$ cat src/rtl/frame_tx_pkg.sv
// Shared definitions for the camera-style pixel stream transmitter.
// Holds the FSM state encoding, RGB565 colour constants and default timing.
// Also holds the colour-bar lookup used by the optional test-pattern generator.
package frame_tx_pkg;

    typedef enum logic [2:0] {
        ST_IDLE   = 3'd0,
        ST_VSYNC  = 3'd1,
        ST_VBACK  = 3'd2,
        ST_ACTIVE = 3'd3,
        ST_VFRONT = 3'd4
    } tx_state_t;

    localparam int DEF_H_ACTIVE   = 640;
    localparam int DEF_H_BLANK    = 160;
    localparam int DEF_V_SYNC     = 2;
    localparam int DEF_V_BACK     = 20;
    localparam int DEF_V_ACTIVE   = 480;
    localparam int DEF_V_FRONT    = 10;
    localparam int DEF_CONTINUOUS = 1;

    localparam logic [15:0] RGB_WHITE   = 16'hFFFF;
    localparam logic [15:0] RGB_YELLOW  = 16'hFFE0;
    localparam logic [15:0] RGB_CYAN    = 16'h07FF;
    localparam logic [15:0] RGB_GREEN   = 16'h07E0;
    localparam logic [15:0] RGB_MAGENTA = 16'hF81F;
    localparam logic [15:0] RGB_RED     = 16'hF800;
    localparam logic [15:0] RGB_BLUE    = 16'h001F;
    localparam logic [15:0] RGB_BLACK   = 16'h0000;
    localparam logic [15:0] RGB_SKIN    = 16'hFB2C;

    // Colour of vertical bar idx, left to right.
    function automatic logic [15:0] bar_colour(input logic [2:0] idx);
        logic [15:0] c;
        case (idx)
            3'd0:    c = RGB_WHITE;
            3'd1:    c = RGB_YELLOW;
            3'd2:    c = RGB_CYAN;
            3'd3:    c = RGB_GREEN;
            3'd4:    c = RGB_MAGENTA;
            3'd5:    c = RGB_RED;
            3'd6:    c = RGB_BLUE;
            default: c = RGB_BLACK;
        endcase
        return c;
    endfunction

endpackage

$ cat src/rtl/frame_tx_timing.sv
// Frame/line timing: h/v counters and the VSYNC/VBACK/ACTIVE/VFRONT state machine.
// Latency: flags are combinational from the current counter cycle.
// Backpressure: none; timing free-runs once a frame starts and is never stretched.
module frame_tx_timing
    import frame_tx_pkg::*;
#(
    parameter int H_ACTIVE   = DEF_H_ACTIVE,
    parameter int H_BLANK    = DEF_H_BLANK,
    parameter int V_SYNC     = DEF_V_SYNC,
    parameter int V_BACK     = DEF_V_BACK,
    parameter int V_ACTIVE   = DEF_V_ACTIVE,
    parameter int V_FRONT    = DEF_V_FRONT,
    parameter int CONTINUOUS = DEF_CONTINUOUS
) (
    input  logic        clk,
    input  logic        rst_n,
    input  logic        start,
    output logic [2:0]  state,
    output logic [11:0] h_cnt,
    output logic [11:0] v_cnt,
    output logic        pix_slot,
    output logic        frame_last,
    output logic        frame_start
);

    localparam logic [11:0] LINE_LAST = 12'(H_ACTIVE + H_BLANK - 1);
    localparam logic [11:0] HA        = 12'(H_ACTIVE);
    localparam logic [11:0] VS_LAST   = 12'(V_SYNC - 1);
    localparam logic [11:0] VB_LAST   = 12'(V_BACK - 1);
    localparam logic [11:0] VA_LAST   = 12'(V_ACTIVE - 1);
    localparam logic [11:0] VF_LAST   = 12'(V_FRONT - 1);

    tx_state_t   cur, nxt;
    logic [11:0] last_line;
    logic        line_end;
    logic        state_end;

    // Index of the final line of the current state (v_cnt is per-state).
    always_comb begin
        last_line = 12'd0;
        case (cur)
            ST_VSYNC:  last_line = VS_LAST;
            ST_VBACK:  last_line = VB_LAST;
            ST_ACTIVE: last_line = VA_LAST;
            ST_VFRONT: last_line = VF_LAST;
            default:   last_line = 12'd0;
        endcase
    end

    assign line_end   = (h_cnt == LINE_LAST);
    assign state_end  = line_end && (v_cnt == last_line);
    assign pix_slot   = (cur == ST_ACTIVE) && (h_cnt < HA);
    assign frame_last = (cur == ST_VFRONT) && state_end;
    assign state      = cur;

    // State register.
    always_ff @(posedge clk or negedge rst_n) begin
        if (!rst_n) cur <= ST_IDLE;
        else        cur <= nxt;
    end

    // Next state; frame_start marks the edge that opens a new frame.
    always_comb begin
        nxt         = cur;
        frame_start = 1'b0;
        case (cur)
            ST_IDLE: begin
                if (start) begin
                    nxt         = ST_VSYNC;
                    frame_start = 1'b1;
                end
            end
            ST_VSYNC:  if (state_end) nxt = ST_VBACK;
            ST_VBACK:  if (state_end) nxt = ST_ACTIVE;
            ST_ACTIVE: if (state_end) nxt = ST_VFRONT;
            ST_VFRONT: begin
                if (state_end) begin
                    if ((CONTINUOUS != 0) && start) begin
                        nxt         = ST_VSYNC;
                        frame_start = 1'b1;
                    end else begin
                        nxt = ST_IDLE;
                    end
                end
            end
            default: nxt = ST_IDLE;
        endcase
    end

    // Pixel and line counters; held at zero in IDLE so a new frame starts at 0/0.
    always_ff @(posedge clk or negedge rst_n) begin
        if (!rst_n) begin
            h_cnt <= 12'd0;
            v_cnt <= 12'd0;
        end else if (cur == ST_IDLE) begin
            h_cnt <= 12'd0;
            v_cnt <= 12'd0;
        end else if (line_end) begin
            h_cnt <= 12'd0;
            v_cnt <= state_end ? 12'd0 : v_cnt + 12'd1;
        end else begin
            h_cnt <= h_cnt + 12'd1;
        end
    end

endmodule

$ cat src/rtl/frame_stream_tx.sv
// Camera-replacement transmitter: vsync/href/clken timing plus RGB565 pixels from a ready/valid source.
// Latency: all video outputs registered, one cycle after the internal timing cycle.
// Backpressure: none toward the sink; a starved pixel slot emits black and counts underflow. Optional FRAME_TX_PATTERN_EN.
module frame_stream_tx
    import frame_tx_pkg::*;
#(
    parameter int H_ACTIVE   = DEF_H_ACTIVE,
    parameter int H_BLANK    = DEF_H_BLANK,
    parameter int V_SYNC     = DEF_V_SYNC,
    parameter int V_BACK     = DEF_V_BACK,
    parameter int V_ACTIVE   = DEF_V_ACTIVE,
    parameter int V_FRONT    = DEF_V_FRONT,
    parameter int CONTINUOUS = DEF_CONTINUOUS
) (
    input  logic        clk,
    input  logic        rst_n,
    input  logic        start,
    input  logic [1:0]  pattern_sel,
    input  logic        src_valid,
    input  logic [15:0] src_data,
    output logic        src_ready,
    output logic        out_frame_vsync,
    output logic        out_frame_href,
    output logic        out_frame_clken,
    output logic [15:0] out_image,
    output logic        frame_done,
    output logic        underflow,
    output logic [15:0] underflow_cnt
);

    logic [2:0]  state;
    logic [11:0] h_cnt;
    logic [11:0] v_cnt;
    logic        pix_slot;
    logic        frame_last;
    logic        frame_start;
    logic        pat_on;
    logic [15:0] pat_pix;
    logic        starve;

    frame_tx_timing #(
        .H_ACTIVE   (H_ACTIVE),
        .H_BLANK    (H_BLANK),
        .V_SYNC     (V_SYNC),
        .V_BACK     (V_BACK),
        .V_ACTIVE   (V_ACTIVE),
        .V_FRONT    (V_FRONT),
        .CONTINUOUS (CONTINUOUS)
    ) u_timing (
        .clk         (clk),
        .rst_n       (rst_n),
        .start       (start),
        .state       (state),
        .h_cnt       (h_cnt),
        .v_cnt       (v_cnt),
        .pix_slot    (pix_slot),
        .frame_last  (frame_last),
        .frame_start (frame_start)
    );

`ifdef FRAME_TX_PATTERN_EN
    // Bars narrower than one pixel are clamped so tiny test geometries still work.
    localparam int BAR_W = ((H_ACTIVE / 8) > 0) ? (H_ACTIVE / 8) : 1;

    logic [11:0] bar_idx;
    logic        unused_vcnt;

    assign pat_on      = (pattern_sel != 2'd0);
    assign bar_idx     = h_cnt / 12'(BAR_W);
    assign unused_vcnt = ^v_cnt;

    // Internal test-pattern pixel for the current slot; v_cnt is the active-line index.
    always_comb begin
        pat_pix = RGB_BLACK;
        case (pattern_sel)
            2'd1:    pat_pix = bar_colour((bar_idx > 12'd7) ? 3'd7 : bar_idx[2:0]);
            2'd2:    pat_pix = RGB_SKIN;
            2'd3:    pat_pix = (h_cnt[4] ^ v_cnt[4]) ? RGB_BLACK : RGB_WHITE;
            default: pat_pix = RGB_BLACK;
        endcase
    end
`else
    logic unused_pattern;

    assign pat_on         = 1'b0;
    assign pat_pix        = RGB_BLACK;
    assign unused_pattern = ^{pattern_sel, h_cnt, v_cnt};
`endif

    // The source is only offered slots while it is actually the pixel origin.
    assign src_ready = pix_slot && !pat_on;
    assign starve    = src_ready && !src_valid;

    // Registered video outputs, one cycle behind the timing counters.
    always_ff @(posedge clk or negedge rst_n) begin
        if (!rst_n) begin
            out_frame_vsync <= 1'b0;
            out_frame_href  <= 1'b0;
            out_frame_clken <= 1'b0;
            out_image       <= 16'h0000;
            frame_done      <= 1'b0;
        end else begin
            out_frame_vsync <= (state == ST_VSYNC);
            out_frame_href  <= pix_slot;
            out_frame_clken <= pix_slot;
            if (pat_on)
                out_image <= pix_slot ? pat_pix : RGB_BLACK;
            else
                out_image <= src_valid ? src_data : RGB_BLACK;
            frame_done      <= frame_last;
        end
    end

    // Sticky starvation flag and saturating per-frame count, cleared as each frame opens.
    always_ff @(posedge clk or negedge rst_n) begin
        if (!rst_n) begin
            underflow     <= 1'b0;
            underflow_cnt <= 16'h0000;
        end else if (frame_start) begin
            underflow     <= 1'b0;
            underflow_cnt <= 16'h0000;
        end else if (starve) begin
            underflow <= 1'b1;
            if (underflow_cnt != 16'hFFFF)
                underflow_cnt <= underflow_cnt + 16'd1;
        end
    end

endmodule

$ cat config.mk
export PLATFORM = asap7
export DESIGN_NAME = frame_stream_tx
export DESIGN_NICKNAME = d
export VERILOG_FILES = /design/src/rtl/frame_tx_pkg.sv /design/src/rtl/frame_tx_timing.sv /design/src/rtl/frame_stream_tx.sv
export SDC_FILE = /design/constraint.sdc
export NUM_CORES = 1
export LEC_CHECK = 0
export ABC_AREA = 1
export BUFFER_PORTS_ARGS = -buffer_cell BUFx4_ASAP7_75t_R
export CORE_MARGIN = 3
export CORE_UTILIZATION = 59
export CORNER = BC
export CTS_CLUSTER_DIAMETER = 25
export CTS_CLUSTER_SIZE = 8
export DETAILED_ROUTE_END_ITERATION = 8
export PLACE_DENSITY = 0.81
export SETUP_SLACK_MARGIN = 20.0
export SYNTH_ARGS = -nofsm -noshare
export SYNTH_HDL_FRONTEND = slang
export SYNTH_HIERARCHICAL = 1
export SYNTH_MINIMUM_KEEP_SIZE = 0
export SYNTH_SLANG_ARGS = --single-unit
$ cat constraint.sdc
# times in ps, capacitances in fF
create_clock -name clk -period 350 [get_ports clk]
set_clock_uncertainty 5 [all_clocks]
set_input_delay 35 -clock clk [delete_from_list [all_inputs] [get_ports clk]]
set_output_delay 35 -clock clk [all_outputs]
set_load 2 [all_outputs]
# After elaboration in Yosys (flattened, before gate mapping)
# Index checks and enable logic that the tools add are counted.
# word_totals
reg_bits	63
in_bits	22
wordCells	58
# op_classes
n_addsub	3
order_cmp	1
eq_ne	12
mux	22
n_reduce_logical	11
# ops
operator	count
$mux 16	4
$mux 12	5
$pmux 9 s4	1
$add 12x1->12 const B	2
$add 16x1->16 const B	1
$ne 16x16->1 const B	1
$mux 3	5
$pmux 3 s5	1
$eq 12x10->1 const B	1
$eq 12x9->1	1
$lt 12x10->1 const B	1
$ne 2x1->1 const B	4
$eq 3x2->1 const B	2
$reduce_bool 2->1	3
$mux 1	5
$reduce_and 5->1	1
$logic_and 1x1->1	4
$eq 3x1->1 const B	1
$eq 3x3->1 const B	1
$logic_not 3->1	1
$ne 2x2->1 const B	1
$pmux 1 s2	1
$reduce_and 2->1	1
$logic_not 1->1	1

# Depth between registers and ports, before layout
# logic_depth
depth_word	8
ltp_mapped	18
depth_no_buf	16

# Hierarchy
# Netlist, hierarchy kept.
# modules_own_cells
module	instances	cells_per_inst	area_per_inst_um2
frame_tx_timing	1	229	29.845
frame_stream_tx	1	212	29.043

# Worst setup path before layout
# Ideal clock, no wire load.
# synth_timing
path_type	reg2reg
startpoint	register u_timing.h_cnt[1]
endpoint	register underflow_cnt[11]
arrival_time_ps	303.4
setup_slack_ps	35.3
path_stages_with_launch	17
period_less_slack_ps	314.7
cell_sequence	DFFASRHQNx1 -> NOR2x1 -> NAND2x1 -> NOR2x2 -> NAND2x2 -> NOR2x1 -> NAND2x1 -> NOR2x1 -> OA21x2 -> BUFx3 -> INVx4 -> AND3x1 -> NAND2x1 -> INVx1 -> AOI21x1 -> NAND2x2 -> OAI21x1
# synth_via
elab_chain_cells	6
elab_cells_between_ends	11
cone_classes	order compare (1); eq/ne (1); mux (3); reduce/logical (6)
# synth_lines
element	line	rtl
from (decl)	frame_tx_timing.sv:19	output logic [11:0] h_cnt,
from (signal assigned)	frame_tx_timing.sv:102	h_cnt <= h_cnt + 12'd1;
$eq 12x10->1 *	frame_tx_timing.sv:50	assign line_end = (h_cnt == LINE_LAST);
$logic_and 1x1->1 *	frame_tx_timing.sv:51	assign state_end = line_end && (v_cnt == last_line);
$mux 1 *	frame_tx_timing.sv:77	if (state_end) begin
$pmux 1 s2 *	frame_tx_timing.sv:66	case (cur)
named net frame_start	frame_stream_tx.sv:36	logic frame_start;
$reduce_bool 2->1 (no line)	n/a	
$reduce_and 2->1 (no line)	n/a	
to (signal assigned)	frame_stream_tx.sv:125	underflow_cnt <= underflow_cnt + 16'd1;
to (decl)	frame_stream_tx.sv:28	output logic [15:0] underflow_cnt
# The timed path passes the listed nets; every way through them passes the cells marked *.
# A chain may end at the register's enable or synchronous reset.

# Worst setup path in the final report
# layout_timing
startpoint	register u_timing.cur[2] (netlist: u_timing/state[2])
endpoint	register underflow_cnt[1]
# layout_via
elab_chain_cells	8
elab_cells_between_ends	16
cone_classes	eq/ne (5); mux (4); reduce/logical (7)
# layout_lines
element	line	rtl
from (decl)	frame_tx_timing.sv:33	tx_state_t cur, nxt;
from (signal assigned)	frame_tx_timing.sv:59	else cur <= nxt;
$eq 3x3->1, or another cell as far along	frame_tx_timing.sv:41, frame_tx_timing.sv:66	
$pmux 9 s4	frame_tx_timing.sv:41	case (cur)
$eq 12x9->1	frame_tx_timing.sv:51	
$logic_and 1x1->1	frame_tx_timing.sv:51	
$mux 1	frame_tx_timing.sv:77	
$pmux 1 s2 *	frame_tx_timing.sv:66	
named net frame_start	frame_stream_tx.sv:36	
$reduce_bool 2->1 (no line)	n/a	
$reduce_and 2->1 (no line)	n/a	
# Marks and branches as above.

==> results.cfg <==
[status]
status = finished, final reports clean

[floorplan]
die_y_um = 16.0
row_count = 36
start_util_pct = 60.7
core_area_sq_um = 96.6
num_io_pins = 60
die_area_sq_um = 255
die_w_um = 16.0

[drt]
dr.pass1.iters = 4
ant_nets = 0
wl_um = 1090
post_drt_wl_per_cell_um = 1.66
route.vias.total = 3872
drtIter0Drc = 81
post-route-drc-count = 0
viasPerCell = 5.89

[power_and_ir_drop]
p_int_mw = 0.579
p_sw_mw = 0.515
finalPower_mw = 1.09
vdd_drop_max_mv = 6.19
pwr-share-comb_pct = 54.6
power_density_mw_per_mm2 = 15300
p_clk_share_pct = 18.8
seq_power_share_pct = 26.7
leakagePower_nw = 37.0
swShare_pct = 47.1

[synthesis]
synth_area_sq_um = 58.6
avgSynthCellArea_sq_um = 0.135
synth_cells = 435
yosys_warnings = 33

[global_routing]
grt_max_degree = 64
grt_overflow = 0
grt_pass1_vias = 3724
track_usage_pct = 5.25
grt_pass1_wl_um = 1790

[clock_network]
cts_tree = built
clock_path_buffers = 2
htree_levels = 3
path_clk_slew_ps = 24
insertion_delay_ps = 47
cts_buffers = 9
cts_root_buf = BUFx2
cts_sinks = 63

[sta]
worst_slew_pin_slew_ps = 131
finalHoldViolCount = 0
fin_crit_sh_pct = 90.2
setup_viol = 0
finalCriticalPeriod_ps = 316
fmax_mhz = 3170
max_slew_margin_pct = 59.0
final.setup.tns_ps = 0
rsz0062_at_grt = false
slew_violations = 0

[worst_setup_path]
cp-start-kind = flip-flop
path_class = flip-flop to flip-flop
cpPeakStageDelay_ps = 45
cp_slowest_cell = DFFASRHQNx1
arrival_ps = 343
cp_max_fo = 12
path_cells = BUFx4f, INVx11, NAND3x1, NAND2x1, OAI21x1, NAND3x1, NOR2x1, OA21x2, INVx4, AND3x1, NAND2x1, OAI21x1, BUFx4f, NAND2x1, OAI21x1
endpoint_kind = flip-flop
critical_path_required_ps = 377

[place]
dp_hpwl_um = 869
place.port_buffers = 57
gp_congestion = 0.522

[final_layout]
n_antenna_cell = 0
fin_nets = 602
seqCellArea_sq_um = 23.9
multi_input_area_sq_um = 29.5
drive_gt1_share_pct = 30.9
syn2layout_area_growth_pct = 22.1
n_fill_cell = 504

[worst_hold_path]
holdCritPathClass = input pin to async pin

[flow_run]
max_cap_violations = 0
-- final timing paths --
check | from | endpoint | slack, ps | cells after the start
worst max-delay path | u_timing/state[2] | underflow_cnt[1] | 34 | 15
worst min-delay path | rst_n | out_image[8] | 7 | 2
worst max register to register | u_timing/state[2] | underflow_cnt[1] | 34 | 15
worst min register to register | underflow_cnt[3] | underflow_cnt[3] | 37 | 1
max in group asynchronous | rst_n | u_timing/h_cnt[11] | 291 | 2
min in group clk | src_data[6] | out_image[6] | 9 | 3
-- stage by stage --
| step | cell area, sq um | hold slack [ps] | util [%] | std cells | worst slack [ps] |
|---|---|---|---|---|---|
| floorplan | 61.3 | 13.1 | - | 496 | 37.5 |
| global placement | 68.2 | 36.4 | 70.6 | 620 | 16.9 |
| detailed placement | 68.2 | 36.8 | 70.6 | 620 | 12.3 |
| finish | 71.6 | 6.77 | 74.1 | 657 | 34.3 |
| CTS | 71.3 | 1.66 | 73.9 | 654 | 20.9 |
| global route | 71.6 | 5.63 | 74.1 | 657 | 22.1 |
-- what timing repair did --
action | CTS | global route
pin swaps | 1 | 0
setup buffers | 2 | 2
gates resized for setup | 1 | 1
hold buffers | 16 | 1
setup endpoints to repair | 14 | 16
hold endpoints to repair | 16 | 2
-- registers in the layout, indices dropped and copies added (netlist names) --
name,cells
out_image,16
underflow_cnt,16
u_timing/h_cnt,12
u_timing/v_cnt,12
u_timing/state,3
frame_done,1
out_frame_clken,1
out_frame_vsync,1
underflow,1
-- cell type report --
class | instances | area share (%)
multi-input combinational | 282 | 41.1
sequential | 63 | 33.4
timing repair buffer | 84 | 11.2
inverter | 77 | 5.13
tie | 63 | 3.85
tap | 72 | 2.93
clock buffer | 13 | 2.00
clock inverter | 3 | 0.367
-- critical path: cells and delay by family, from the launching register on --
kind            cells  cell delay, ps
simple gates        7             108
buf+inv             4              68
compound gates      4              63
flops               1              45
-- metal layers --
| metal | share of wire [%] | wire [um] | track usage [%] | vias up |
|---|---|---|---|---|
| M1 | - | - | - | 1548 |
| M2 | 39 | 426 | 11.4 | 2133 |
| M3 | 50 | 550 | 10.7 | 148 |
| M4 | 6.0 | 65 | 1.46 | 43 |
| M5 | 4.4 | 48 | 1.89 | 0 |
| M6 | 0 | 0 | 0 | 0 |
| M7 | 0 | 0 | 0 | - |
-- power groups by stage --
stage | Clock, mW | Sequential [mW] | Combinational, mW
after floorplan | 0 | 0.294 | 0.508
after global placement | 0 | 0.298 | 0.573
after detailed placement | 0 | 0.299 | 0.580
after CTS | 0.208 | 0.293 | 0.594
after global routing | 0.217 | 0.295 | 0.626
final | 0.205 | 0.292 | 0.597
-- layout by cell type (no fill, tap or decap), types with 3 or more instances in the layout --
cell type    instances
AND2x2              33
DFFASRHQNx1         63
AND4x1               5
AND3x2               5
INVx4                3
BUFx3                7
AO21x1               8
NOR2x1              52
OAI21x1             32
TIEHIx1             63
BUFx12               3
NAND2x1             70
INVx2                3
NOR2x2               6
AND3x1              13
NAND3x1             10
BUFx2               27
NAND2x2             12
AOI21x1             11
NOR3x1               4
OA21x2               5
XOR2x2              11
BUFx4               57
INVx1               70
Power figures use the tool's default switching activity.
